### config.mk
export PLATFORM = ihp-sg13g2
export DESIGN_NAME = sdram_request_queue
export DESIGN_NICKNAME = d
export VERILOG_FILES = /design/src/rtl/sdram_pkg.sv /design/src/rtl/sdram_req_fifo.sv /design/src/rtl/sdram_request_queue.sv
export SDC_FILE = /design/constraint.sdc
export NUM_CORES = 1
export LEC_CHECK = 0
export BUFFER_PORTS_ARGS = -buffer_cell sg13g2_buf_2
export CAP_MARGIN = 5
export CORE_MARGIN = 20
export CORE_UTILIZATION = 61
export CTS_BUF_LIST = sg13g2_buf_8
export DETAILED_ROUTE_END_ITERATION = 8
export PLACE_DENSITY = 0.91
export SLEW_MARGIN = 20
export SYNTH_ARGS = -nofsm -noshare
export SYNTH_HDL_FRONTEND = slang
export SYNTH_SLANG_ARGS = --single-unit
### constraint.sdc
create_clock -name sd_clk -period 1.51 [get_ports sd_clk]
set_input_delay 0.0755 -clock sd_clk [delete_from_list [all_inputs] [get_ports sd_clk]]
set_output_delay 0.0755 -clock sd_clk [all_outputs]
set_load 0.01 [all_outputs]
### src/rtl/sdram_pkg.sv
// sdram_pkg: shared types and constants for the SDRAM request queue.
//   rq_state_e       - request sequencer states
//   req_entry_t      - one buffered host request {write, addr, wdata}
//   RSP_TIMEOUT_DATA - read data returned when a read is abandoned by the watchdog
// SDRAM_ADDR_W is the address width the entry struct carries; the queue's
// ADDR_WIDTH parameter should not exceed it.
package sdram_pkg;

  localparam int unsigned SDRAM_ADDR_W = 25;

  localparam logic [7:0] RSP_TIMEOUT_DATA = 8'hFF;

  typedef enum logic [1:0] {
    S_IDLE    = 2'd0,
    S_ISSUE   = 2'd1,
    S_WAIT_RD = 2'd2
  } rq_state_e;

  typedef struct packed {
    logic                    write;
    logic [SDRAM_ADDR_W-1:0] addr;
    logic [7:0]              wdata;
  } req_entry_t;

  localparam int unsigned REQ_ENTRY_W = $bits(req_entry_t);

endpackage

### src/rtl/sdram_req_fifo.sv
// sdram_req_fifo: synchronous FIFO with occupancy count.
//   sd_clk, rst_n     - clock, synchronous active-low reset (empties the FIFO)
//   push, wdata       - write one entry (ignored when full)
//   pop               - drop the head entry (ignored when empty)
//   rdata             - current head entry (valid when !empty)
//   level, full, empty- occupancy status
// Pointers carry one extra MSB so full and empty are distinguishable after wrap.
module sdram_req_fifo #(
  parameter int unsigned DEPTH = 8,
  parameter int unsigned WIDTH = 34,
  localparam int unsigned AW   = $clog2(DEPTH)
) (
  input  logic             sd_clk,
  input  logic             rst_n,
  input  logic             push,
  input  logic [WIDTH-1:0] wdata,
  input  logic             pop,
  output logic [WIDTH-1:0] rdata,
  output logic [AW:0]      level,
  output logic             full,
  output logic             empty
);

  localparam logic [AW:0] PTR_INC  = {{AW{1'b0}}, 1'b1};
  localparam logic [AW:0] LVL_FULL = {1'b1, {AW{1'b0}}};

  logic [WIDTH-1:0] mem_r [DEPTH];
  logic [AW:0]      wr_ptr_r;
  logic [AW:0]      rd_ptr_r;
  logic             push_ok_s;
  logic             pop_ok_s;

  assign level     = wr_ptr_r - rd_ptr_r;
  assign full      = (level == LVL_FULL);
  assign empty     = (wr_ptr_r == rd_ptr_r);
  assign push_ok_s = push && !full;
  assign pop_ok_s  = pop && !empty;
  assign rdata     = mem_r[rd_ptr_r[AW-1:0]];

  // Entry storage; contents need no reset because the pointers gate visibility.
  always_ff @(posedge sd_clk) begin
    if (push_ok_s) begin
      mem_r[wr_ptr_r[AW-1:0]] <= wdata;
    end
  end

  // Read/write pointers.
  always_ff @(posedge sd_clk) begin
    if (!rst_n) begin
      wr_ptr_r <= {(AW+1){1'b0}};
      rd_ptr_r <= {(AW+1){1'b0}};
    end else begin
      if (push_ok_s) begin
        wr_ptr_r <= wr_ptr_r + PTR_INC;
      end
      if (pop_ok_s) begin
        rd_ptr_r <= rd_ptr_r + PTR_INC;
      end
    end
  end

endmodule

### src/rtl/sdram_request_queue.sv
// sdram_request_queue: host-side request buffer in front of an SDRAM controller.
//   Host side : req_valid/req_ready/req_write/req_addr/req_wdata (push into FIFO),
//               rsp_valid/rsp_ready/rsp_rdata (single-entry read response)
//   Ctl side  : ctl_wr_enable/ctl_wr_addr/ctl_wr_data, ctl_rd_enable/ctl_rd_addr,
//               ctl_ack, ctl_rd_ready/ctl_rd_data
//   Status    : level (FIFO occupancy), error (sticky watchdog flag)
//   Clock sd_clk, reset rst_n (synchronous, active-low).
// Requests complete in order; at most one read is outstanding and a read is
// not issued while a response is still held. Writes may issue past a held
// response.
// Optional build macro SDRAM_RQ_WDOG_EN adds a watchdog on S_ISSUE/S_WAIT_RD
// that abandons the request after WDOG_CYCLES cycles, sets error and, for a
// read, returns RSP_TIMEOUT_DATA. Without it the sequencer waits indefinitely
// and error is tied low.
module sdram_request_queue
  import sdram_pkg::*;
#(
  parameter int unsigned ADDR_WIDTH  = 25,
  parameter int unsigned DEPTH       = 8,
  parameter int unsigned WDOG_CYCLES = 64
) (
  input  logic                    sd_clk,
  input  logic                    rst_n,
  input  logic                    req_valid,
  output logic                    req_ready,
  input  logic                    req_write,
  input  logic [ADDR_WIDTH-1:0]   req_addr,
  input  logic [7:0]              req_wdata,
  output logic                    rsp_valid,
  input  logic                    rsp_ready,
  output logic [7:0]              rsp_rdata,
  output logic                    ctl_wr_enable,
  output logic                    ctl_rd_enable,
  output logic [ADDR_WIDTH-1:0]   ctl_wr_addr,
  output logic [ADDR_WIDTH-1:0]   ctl_rd_addr,
  output logic [7:0]              ctl_wr_data,
  input  logic                    ctl_ack,
  input  logic                    ctl_rd_ready,
  input  logic [7:0]              ctl_rd_data,
  output logic [$clog2(DEPTH):0]  level,
  output logic                    error
);

  req_entry_t               push_entry_s;
  req_entry_t               head_s;
  logic [REQ_ENTRY_W-1:0]   head_bits_s;
  logic                     fifo_full_s;
  logic                     fifo_empty_s;
  logic                     push_s;
  logic                     pop_s;

  rq_state_e                state_r;
  logic                     cur_write_r;
  logic                     ctl_wr_enable_r;
  logic                     ctl_rd_enable_r;
  logic [ADDR_WIDTH-1:0]    ctl_wr_addr_r;
  logic [ADDR_WIDTH-1:0]    ctl_rd_addr_r;
  logic [7:0]               ctl_wr_data_r;
  logic                     rsp_valid_r;
  logic [7:0]               rsp_rdata_r;

  assign push_entry_s = {req_write, SDRAM_ADDR_W'(req_addr), req_wdata};
  assign head_s       = head_bits_s;
  assign req_ready    = !fifo_full_s;
  assign push_s       = req_valid && !fifo_full_s;

  sdram_req_fifo #(
    .DEPTH (DEPTH),
    .WIDTH (REQ_ENTRY_W)
  ) u_fifo (
    .sd_clk (sd_clk),
    .rst_n  (rst_n),
    .push   (push_s),
    .wdata  (push_entry_s),
    .pop    (pop_s),
    .rdata  (head_bits_s),
    .level  (level),
    .full   (fifo_full_s),
    .empty  (fifo_empty_s)
  );

`ifdef SDRAM_RQ_WDOG_EN
  localparam int unsigned  WDW       = $clog2(WDOG_CYCLES) + 1;
  localparam logic [WDW-1:0] WDOG_LAST = WDW'(WDOG_CYCLES - 1);
  localparam logic [WDW-1:0] WDOG_INC  = {{(WDW-1){1'b0}}, 1'b1};

  logic [WDW-1:0] wdog_cnt_r;
  logic           error_r;
  logic           wdog_expire_s;

  assign wdog_expire_s = (state_r != S_IDLE) && (wdog_cnt_r == WDOG_LAST);
  // The head leaves the FIFO when acked, or when abandoned while still issuing.
  assign pop_s = (state_r == S_ISSUE) && (ctl_ack || wdog_expire_s);
  assign error = error_r;
`else
  assign pop_s = (state_r == S_ISSUE) && ctl_ack;
  assign error = 1'b0;
`endif

  // Request sequencer: issues the FIFO head, waits for ack and read data,
  // and owns the response register.
  always_ff @(posedge sd_clk) begin
    if (!rst_n) begin
      state_r         <= S_IDLE;
      cur_write_r     <= 1'b0;
      ctl_wr_enable_r <= 1'b0;
      ctl_rd_enable_r <= 1'b0;
      ctl_wr_addr_r   <= {ADDR_WIDTH{1'b0}};
      ctl_rd_addr_r   <= {ADDR_WIDTH{1'b0}};
      ctl_wr_data_r   <= 8'h00;
      rsp_valid_r     <= 1'b0;
      rsp_rdata_r     <= 8'h00;
`ifdef SDRAM_RQ_WDOG_EN
      wdog_cnt_r      <= {WDW{1'b0}};
      error_r         <= 1'b0;
`endif
    end else begin
      if (rsp_valid_r && rsp_ready) begin
        rsp_valid_r <= 1'b0;
      end
      case (state_r)
        S_IDLE: begin
`ifdef SDRAM_RQ_WDOG_EN
          wdog_cnt_r <= {WDW{1'b0}};
`endif
          // A read waits for the held response to be taken; a write does not.
          if (!fifo_empty_s && (head_s.write || !rsp_valid_r)) begin
            cur_write_r <= head_s.write;
            if (head_s.write) begin
              ctl_wr_enable_r <= 1'b1;
              ctl_wr_addr_r   <= ADDR_WIDTH'(head_s.addr);
              ctl_wr_data_r   <= head_s.wdata;
            end else begin
              ctl_rd_enable_r <= 1'b1;
              ctl_rd_addr_r   <= ADDR_WIDTH'(head_s.addr);
            end
            state_r <= S_ISSUE;
          end
        end
        S_ISSUE: begin
          if (ctl_ack) begin
            ctl_wr_enable_r <= 1'b0;
            ctl_rd_enable_r <= 1'b0;
            state_r         <= cur_write_r ? S_IDLE : S_WAIT_RD;
`ifdef SDRAM_RQ_WDOG_EN
            wdog_cnt_r      <= {WDW{1'b0}};
          end else if (wdog_expire_s) begin
            ctl_wr_enable_r <= 1'b0;
            ctl_rd_enable_r <= 1'b0;
            error_r         <= 1'b1;
            state_r         <= S_IDLE;
            if (!cur_write_r) begin
              rsp_valid_r <= 1'b1;
              rsp_rdata_r <= RSP_TIMEOUT_DATA;
            end
          end else begin
            wdog_cnt_r <= wdog_cnt_r + WDOG_INC;
`endif
          end
        end
        S_WAIT_RD: begin
          if (ctl_rd_ready) begin
            rsp_valid_r <= 1'b1;
            rsp_rdata_r <= ctl_rd_data;
            state_r     <= S_IDLE;
`ifdef SDRAM_RQ_WDOG_EN
          end else if (wdog_expire_s) begin
            rsp_valid_r <= 1'b1;
            rsp_rdata_r <= RSP_TIMEOUT_DATA;
            error_r     <= 1'b1;
            state_r     <= S_IDLE;
          end else begin
            wdog_cnt_r <= wdog_cnt_r + WDOG_INC;
`endif
          end
        end
        default: begin
          state_r <= S_IDLE;
        end
      endcase
    end
  end

  assign ctl_wr_enable = ctl_wr_enable_r;
  assign ctl_rd_enable = ctl_rd_enable_r;
  assign ctl_wr_addr   = ctl_wr_addr_r;
  assign ctl_rd_addr   = ctl_rd_addr_r;
  assign ctl_wr_data   = ctl_wr_data_r;
  assign rsp_valid     = rsp_valid_r;
  assign rsp_rdata     = rsp_rdata_r;

endmodule

==> results of run 1 <==
[timing repair]
action                                  4_1_cts  5_1_grt
setup buffers                                 2        1
endpoints found under the setup margin      116      207
gates resized for setup                       9       40
hold buffers                                 14        0
endpoints found under the hold margin        10        0
pin swaps                                     1        3
[state kept, by name, indices dropped and copies added, names as in the netlist, 2 cells and up, named ones only]
signal,cells
u_fifo.wr_ptr_r,4
rsp_rdata,8
ctl_rd_addr,25
state_r,2
ctl_wr_data,8
u_fifo.mem_r,272
u_fifo.rd_ptr_r,4
ctl_wr_addr,25
[cells in the mapped netlist (9+ instances only)]
cell      number
nand2b_1      31
buf_8         22
xnor2_1       11
mux2_1       273
mux4_1        68
nor2_1        25
buf_2         18
nor3_1        10
and2_1         9
nand2_1      139
o21ai_1       51
buf_4         15
dfrbpq_1     355
buf_1         68
nand3_1       11
nor2b_1       13
a21oi_1       47
[final cells by class]
class,instances,area (um^2)
sequential,355,17400
fill,1793,12500
multi-input combinational,708,10700
timing repair buffer,282,2880
tie,356,2580
clock buffer,57,1340
inverter,6,32.7
clock inverter,1,10.9
[per-stage QoR]
step / hold slack [ns] / setup slack [ns] / power [W]
after floorplan: 0.185 / 0.202 / 0.0173
after global placement: 0.261 / -0.0166 / 0.0180
after detailed placement: 0.257 / -0.0829 / 0.0182
after CTS: 0.00775 / 0.00231 / 0.0232
after global routing: -0.00141 / -0.0266 / 0.0239
final: 0.0295 / 0.0582 / 0.0233
[cell usage in the layout (no fill, tap or decap), types with 4 or more instances in the layout]
master	netlist	final
mux2_1	273	272
tiehi	1	355
nor3_1	10	10
nor2_1	25	25
nor2b_1	13	12
o21ai_1	51	51
buf_2	18	148
a21oi_1	47	45
mux4_1	68	68
buf_1	68	80
buf_8	22	73
dfrbpq_1	355	353
nand2_1	139	139
inv_1	6	6
dlygate4sd3_1	0	14
xnor2_1	11	11
nand3_1	11	11
and2_1	9	9
xor2_1	4	4
nand2b_1	31	31
nand4_1	6	6
buf_4	15	24
[routing by layer]
layer / vias up / global-route usage (%) / share of wire (%)
Metal5: - / 0 / 0.0093
Metal4: 2 / 0.196 / 3.2
Metal2: 4831 / 27.2 / 56
Metal3: 253 / 14.7 / 41
Metal1: 5334 / - / -
[worst reg2reg max path: stages, from the launching register on]
cell and delay (ns):
dfrbpq_1 0.22, xor2_1 0.14, nand4_1 0.13, buf_4 0.12, nor2b_2 0.10, nand3_1 0.09, buf_4 0.16, buf_1 0.17
mux2_1 0.20
[where the power goes]
group	internal, W	switching (W)
combinational	0.00158	0.00111
sequential	0.0149	0.000623
clock	0.00279	0.00230
total	0.0193	0.00403
[worst paths after layout]
path                               to  slack, ns  depth (start not counted)                from
setup / recovery  u_fifo.mem_r[0][31]       0.06                          8  u_fifo.wr_ptr_r[3]
hold / removal    u_fifo.mem_r[0][20]       0.03                          2        req_addr[12]
setup reg to reg  u_fifo.mem_r[0][31]       0.06                          8  u_fifo.wr_ptr_r[3]
hold reg to reg       ctl_rd_addr[13]       0.29                          2     ctl_rd_addr[13]
[kinds of logic after synthesis]
logic type      Yosys count  synth area share (%)
compound gates           99                  3.03
xor+xnor                 15                 0.734
buf+inv                 132                  5.27
flops                   355                  58.6
mux                     341                  25.4
other cells               2                0.0489
simple gates            253                  6.87
==> flow_summary.toml, run 1 <==
[run_status]
result_of_the_run = "completed"

[clock_tree]
cts.root.buffer_cell = "buf_8"
cts_sinks = 355
total_cts_buffers = 54
clock_tree.htree_level_count = 3
clk_transition_reported_paths_ns = 0.03
clkLatencyLatePin_ns = 0.29
max-clock-path-buffers = 3
cts_tree = "done"

[synthesis]
synth-main-ff-cell = "dfrbpq_1"
synth_warnings = 1
syn_avg_cell_area_um2 = 24.8
post_synth_inst_count = 1197
synth.top_cells.by_area = "dfrbpq_1, mux2_1, mux4_1"
synth_seq_area_share_pct = 58.6
number_of_distinct_library_cells_after_synthesis = 30
synth_area_leader_cell = "dfrbpq_1"
post-synth-top-area-fraction_pct = 58.6
postSynthRegisterBits = 355
synthesis.area_um2 = 29700

[timing]
fanout_violations = 0
fin_tns_setup_ns = 0
worst-slew-pin-transition_ns = 0.397
finClkSkew_ns = 0.0101
timing.slew.headroom_pct = 84.2
final_period_minus_worst_setup_slack_ns = 1.45
timing.final.crit_share_pct = 96.1
setup-violations-final = 0
fmaxAchievable_ghz = 0.689
timing.final.max_slew_violations = 0
final_hold_vio_count = 0

[global_route]
grt_max_degree = 9
antenna_found_initial = 0
grt-ovfl-total = 0
grt_util_all_layers_pct = 10.2
vias_in_the_first_global_route = 10900
global_route_wire_length_before_repair_um = 81800

[detailed_routing]
post_drt_via_cell_ratio = 5.90
tritonroute_pass_1_iters = 5
routed-via-count = 10400
routedLengthmetal2_um = 30300
post_drt_wl_per_cell_um = 30.5
initialDrtViolationCount = 550
postRouteWirelength_um = 53900
route.detailed.drc = 0
metal3WireLength_um = 21900
wl_metal4_um = 1730
final_antenna_net_count = 0

[pwr]
vdd_drop_max_v = 0.0201
power-per-cell-area_nw_per_um2 = 666
cellLeakagePower_nw = 1040

[worst_setup_path]
cp_max_stage_cell = "dfrbpq_1"
timing.critical_path.buf_inv = 3
cp_data_arrival_time_ns = 1.62
cp_common_cell = "buf_4"
cp_data_required_time_ns = 1.68
highest_fanout_seen_on_the_critical_path = 7
cp_top_family = "buffers and inverters"
critPathMaxStageDelay_ns = 0.22
worstSetupPathType = "flip-flop to flip-flop"
endpoint_kind = "flip-flop"
timing.critical_path.cells = "xor2_1 -> nand4_1 -> buf_4 -> nor2b_2 -> nand3_1 -> buf_4 -> buf_1 -> mux2_1"
worstSetupStartpointType = "flip-flop"

[job]
drv.max_cap_violation_count = 0

[floorplanning]
num_io_pins = 123
initial_core_util_pct = 62.5
tapCellCount = 0
floorplan.die.width_um = 261
die_height_um = 261
design.die.area_um2 = 67900
floorplan.rows = 57
core_um2 = 47500

[placement]
area_after_dpl_um2 = 33200
dp_hpwl_um = 39900
io_buffer_count = 121
routabilityCongestion = 0.531
post-place-cells = 1690

[final_layout]
layoutNonFillerInstCount = 1765
finalNetCount = 1811
syn_to_final_growth_pct = 17.9
utilization_pct = 73.7
fraction_of_layout_instances_using_a_drive_strength_above_1_pct = 14.5
final_cell_area_um2 = 35000
diodes = 0

[worst_hold_path]
timing.hold.worst.class = "input port to flip-flop"
(Power assumes the default switching activity.)
==> run 2, diff against run 1 <==
--- a/config.mk
+++ b/config.mk
@@ -11,6 +11,7 @@
 export CORE_UTILIZATION = 61
 export CTS_BUF_LIST = sg13g2_buf_8
 export DETAILED_ROUTE_END_ITERATION = 8
+export GPL_TIMING_DRIVEN = 0
 export PLACE_DENSITY = 0.91
 export SLEW_MARGIN = 20
 export SYNTH_ARGS = -nofsm -noshare
==> run 2 against run 1 <==
  * Final cell count is 2.0% higher
  * Total power up 1.4%
  * Critical path depth grew 1
  * Count of clock-buffer cells in the layout did not move
  * Die area is the same
  * Cell area is 3.0% higher
  * Maximum frequency shrank 1.5%
  * Clock power rose by 0.8%
  * Setup slack got worse by 0.022 ns
  * Sequential power is essentially flat
==> flow_summary.toml, run 2 (synthesis gave the netlist of run 1 again) <==
[run_status]
result_of_the_run = "completed"

[placement]
dp_hpwl_um = 44100
area_after_dpl_um2 = 33500
routabilityCongestion = 0.532
detailedPlace.worstSlack_ns = -0.684
io_buffer_count = 84

[global_route]
antenna_found_initial = 0
grt_util_all_layers_pct = 11.4
grt-ovfl-total = 0
grt_max_degree = 9
global_route_wire_length_before_repair_um = 89700
vias_in_the_first_global_route = 11300

[worst_setup_path]
endpoint_kind = "flip-flop"
cp_data_required_time_ns = 1.66
worstSetupStartpointType = "flip-flop"
cp_top_family = "buffers and inverters"
cp_max_stage_cell = "mux4_1"
cp_common_cell = "buf_8"
worstSetupPathType = "flip-flop to flip-flop"
timing.critical_path.buf_inv = 4
timing.critical_path.cells = "buf_8 -> mux4_1 -> mux2_2 -> nor4_2 -> buf_8 -> buf_4 -> buf_8 -> nand2_1 -> o21ai_1"
cp_data_arrival_time_ns = 1.62
critPathMaxStageDelay_ns = 0.23
highest_fanout_seen_on_the_critical_path = 8

[final_layout]
fraction_of_layout_instances_using_a_drive_strength_above_1_pct = 15.8
final_common_cell = "tiehi"
final_cell_area_um2 = 36000
largest_register_ffs = 272
mostFrequentLayoutCells = "tiehi, dfrbpq_1, mux2_1"
finalNetCount = 1846
diodes = 0
utilization_pct = 75.9
syn_to_final_growth_pct = 21.5

[detailed_routing]
routed-via-count = 11300
initialDrtViolationCount = 911
tritonroute_pass_1_iters = 5
post_drt_via_cell_ratio = 6.26
postRouteWirelength_um = 63200
final_antenna_net_count = 0
route.detailed.drc = 0
post_drt_wl_per_cell_um = 35.1

[floorplanning]
floorplan.die.width_um = 261
tapCellCount = 0
die_height_um = 261
floorplan.rows = 57
num_io_pins = 123
design.die.area_um2 = 67900
core_um2 = 47500
initial_core_util_pct = 62.5

[timing]
finClkSkew_ns = 0.00713
setup_ws_ns = 0.0366
fanout_violations = 0
final_period_minus_worst_setup_slack_ns = 1.47
timing.final.crit_share_pct = 97.6
fin_tns_setup_ns = 0
fmaxAchievable_ghz = 0.679
worst-slew-pin-transition_ns = 0.310
final_hold_vio_count = 0
setup-violations-final = 0
timing.final.max_slew_violations = 0
timing.slew.headroom_pct = 87.6

[pwr]
power-per-cell-area_nw_per_um2 = 656
vdd_drop_max_v = 0.00753
cellLeakagePower_nw = 1020

[clock_tree]
max-clock-path-buffers = 3
total_cts_buffers = 54
clkLatencyLatePin_ns = 0.30
clock_tree.htree_level_count = 3
cts_sinks = 355
cts.root.buffer_cell = "buf_8"
cts_tree = "done"
clk_transition_reported_paths_ns = 0.03

[job]
drv.max_cap_violation_count = 0

[worst_hold_path]
timing.hold.worst.class = "input port to flip-flop"
run 2: worst register-to-register path: cells and delay by family (launching register included):
kind                   cells  stage delay [ns]
AO/OA/AOI/OAI              1             0.08
buffers and inverters      4             0.44
flip-flops                 1             0.19
multiplexers               2             0.41
AND/OR/NAND/NOR            2             0.23
run 2: stage by stage:
step                      power (W)  std cells  hold slack (ns)
after floorplan              0.0173       1551            0.185
after global placement       0.0180       1635            0.259
after global routing         0.0242       1800           0.0380
after CTS                    0.0234       1785           0.0158
after detailed placement     0.0183       1707            0.261
final                        0.0236       1800           0.0444
run 2: power by group:
| part | total [W] | internal (W) | switching, W |
|---|---|---|---|
| Clock | 0.00512 | 0.00279 | 0.00233 |
| Sequential | 0.0155 | 0.0149 | 0.000613 |
| Combinational | 0.00300 | 0.00169 | 0.00130 |
| Total | 0.0236 | 0.0194 | 0.00425 |
run 2: area by class of cell:
type                    count  area, um^2
plain buffers             117        1500
clock buffers              57        1340
clock inverters             1        10.9
fillers                  1631       11400
inverters                   6        32.7
multi-input cells         708       10800
flip-flops and latches    355       17400
tie cells                 356        2580
repair buffers            200        2350
run 2: metal layers:
layer	GRT usage, %	wire length (um)
Metal2	30.3	34300
Metal3	16.7	25100
Metal4	0.285	3850
Metal5	0	5
run 2: timing repair:
item                       in CTS  in global routing
setup endpoints to repair     249                256
setup buffers                  11                 22
hold buffers                   11                  0
resized for setup             125                 53
hold endpoints to repair        9                  0
pin swaps                      10                 13
run 2: path summary, 6_finish.rpt:
kind / startpoint / cells past startpoint / slack [ns] / endpoint
worst max register to register: flip-flop / 9 / 0.04 / ctl_rd_addr[5]
worst min register to register: ctl_wr_addr[20] / 2 / 0.29 / ctl_wr_addr[20]
worst min-delay path: ctl_ack / 4 / 0.04 / state_r[0]
worst max-delay path: flip-flop / 9 / 0.04 / ctl_rd_addr[5]
==> run 3, diff against run 2 <==
--- a/config.mk
+++ b/config.mk
@@ -7,7 +7,7 @@
 export LEC_CHECK = 0
 export BUFFER_PORTS_ARGS = -buffer_cell sg13g2_buf_2
 export CAP_MARGIN = 5
-export CORE_MARGIN = 20
+export CORE_MARGIN = 35
 export CORE_UTILIZATION = 61
 export CTS_BUF_LIST = sg13g2_buf_8
 export DETAILED_ROUTE_END_ITERATION = 8
==> run 3 against run 2 <==
  * Combinational power grew 6%
  * Largest power group unchanged
  * First-iteration DRC count down 14%
  * Sequential share of layout area down 0.67 points
  * Largest cell class unchanged
  * Via count up 4.1%
  * Critical path depth is 1 lower
  * Clock power up 1%
  * Flip-flop and latch count is the same
  * Count of clock-buffer cells in the layout did not move
  * Routed wire length rose by 9.5%
==> flow_summary.toml, run 3 (synthesis gave the netlist of run 1 again) <==
[floorplanning]
tapCellCount = 0
floorplan.die.width_um = 291
initial_core_util_pct = 62.5
core_um2 = 47500
num_io_pins = 123
design.die.area_um2 = 84400
floorplan.rows = 57
die_height_um = 291

[pwr]
cellLeakagePower_nw = 1010
power-per-cell-area_nw_per_um2 = 655
vdd_drop_max_v = 0.0154
final_total_power_w = 0.0239

[global_route]
grt_max_degree = 9
antenna_found_initial = 0
grt-ovfl-total = 0
global_route_wire_length_before_repair_um = 91300
grt_util_all_layers_pct = 9.33
vias_in_the_first_global_route = 11400

[worst_setup_path]
cp_max_stage_cell = "nand4_1"
r2r-end = "u_fifo.mem_r[6][2]"
highest_fanout_seen_on_the_critical_path = 6
cp_data_required_time_ns = 1.68
r2r-start = "u_fifo.rd_ptr_r[1]"
cp_data_arrival_time_ns = 1.68
critPathMaxStageDelay_ns = 0.22
timing.critical_path.cells = "xnor2_1 -> nand4_1 -> buf_8 -> nor2b_2 -> nand4_1 -> buf_8 -> buf_1 -> mux2_1"
endpoint_kind = "flip-flop"
rr_worst_depth = 8
timing.reg2reg.setup_slack_ns = 0.003
worstSetupStartpointType = "flip-flop"
worstSetupPathType = "flip-flop to flip-flop"

[final_layout]
utilization_pct = 77.0
mostFrequentLayoutCells = "tiehi, dfrbpq_1, mux2_1"
finalNetCount = 1865
layoutNonFillerInstCount = 1819
final_common_cell = "tiehi"
diodes = 0
fraction_of_layout_instances_using_a_drive_strength_above_1_pct = 15.9
largest_register_ffs = 272
syn_to_final_growth_pct = 23.1

[detailed_routing]
route.detailed.drc = 0
tritonroute_pass_1_iters = 5
post_drt_wl_per_cell_um = 38.0
postRouteWirelength_um = 69200
final_antenna_net_count = 0
post_drt_via_cell_ratio = 6.45
routed-via-count = 11700
initialDrtViolationCount = 788

[worst_hold_path]
min_delay_path_depth = 4
hold_path_startpoint = "ctl_ack"
timing.hold.worst.class = "input port to flip-flop"
hold-path-endpoint = "state_r[0]"

[timing]
worst-slew-pin-transition_ns = 0.320
fmaxAchievable_ghz = 0.663
final_period_minus_worst_setup_slack_ns = 1.51
timing.final.crit_share_pct = 99.8
setup-violations-final = 0
finalHoldWorstSlack_ns = 0.0309
timing.final.max_slew_violations = 0
timing.slew.headroom_pct = 87.2
fanout_violations = 0
final_hold_vio_count = 0
finClkSkew_ns = 0.0147
rsz0062_at_grt = "true"

[clock_tree]
cts.root.buffer_cell = "buf_8"
clk_transition_reported_paths_ns = 0.03
max-clock-path-buffers = 3
clock_tree.htree_level_count = 3
clkLatencyLatePin_ns = 0.30
cts_tree = "done"
cts_sinks = 355
total_cts_buffers = 54

[placement]
routabilityCongestion = 0.534
io_buffer_count = 84
post-place-cells = 1707
dp_hpwl_um = 45200

[run_status]
result_of_the_run = "completed"

[job]
drv.max_cap_violation_count = 0
==> run 3: timing repair <==
action | 4_1_cts | 5_1_grt
setup endpoints to repair | 249 | 254
setup buffers | 30 | 23
resized for setup | 131 | 72
hold buffers | 11 | 0
hold endpoints to repair | 9 | 0
pin swaps | 8 | 9
==> run 3: area by class of cell <==
| cell class | instances | area, um^2 |
|---|---|---|
| Sequential cell | 355 | 17400 |
| Fill cell | 1553 | 10900 |
| Multi-Input combinational cell | 708 | 10800 |
| Timing Repair Buffer | 218 | 2740 |
| Tie cell | 356 | 2580 |
| Buffer | 118 | 1620 |
| Clock buffer | 57 | 1340 |
| Inverter | 6 | 32.7 |
| Clock inverter | 1 | 10.9 |
==> run 3: worst max path at each step <==
stage,from,endpoint,cells after the start
finish,u_fifo.rd_ptr_r[1],u_fifo.mem_r[6][2],8
global route,u_fifo.rd_ptr_r[2],u_fifo.mem_r[6][13],9
CTS,u_fifo.rd_ptr_r[1],u_fifo.mem_r[6][14],9
detailed placement,flip-flop,ctl_rd_addr[7],10
global placement,flip-flop,ctl_wr_addr[3],7
floorplan,u_fifo.wr_ptr_r[2],u_fifo.mem_r[2][10],9
==> run 3: power breakdown <==
group | internal [W] | switching [W] | total, W
clock | 0.00279 | 0.00240 | 0.00518
combinational | 0.00178 | 0.00140 | 0.00318
sequential | 0.0149 | 0.000660 | 0.0156
==> run 3: per-stage QoR <==
| stage | instance area, um^2 | setup TNS (ns) | worst slack, ns |
|---|---|---|---|
| 2_1_floorplan | 32200 | 0 | 0.202 |
| 3_3_place_gp | 33000 | -0.809 | -0.0874 |
| 3_5_place_dp | 33500 | -68.55 | -0.700 |
| 4_1_cts | 35700 | 0 | 0.000837 |
| 5_1_grt | 36500 | -3.82 | -0.102 |
| 6_report | 36500 | 0 | 0.00253 |
==> run 3: metal layers <==
| layer | wire [um] | up-vias | part of all wire (%) | track usage [%] |
|---|---|---|---|---|
| Metal5 | 16 | - | 0.023 | 0 |
| Metal3 | 27500 | 620 | 40 | 14.0 |
| Metal1 | - | 5463 | - | - |
| Metal2 | 36100 | 5640 | 52 | 23.8 |
| Metal4 | 5600 | 4 | 8.1 | 0.503 |
==> run 3: critical path, delay by kind of cell (launching register included) <==
family,cells,cell delay (ns)
mux,1,0.18
buf+inv,3,0.39
xor+xnor,1,0.15
flops,1,0.20
simple gates,3,0.46
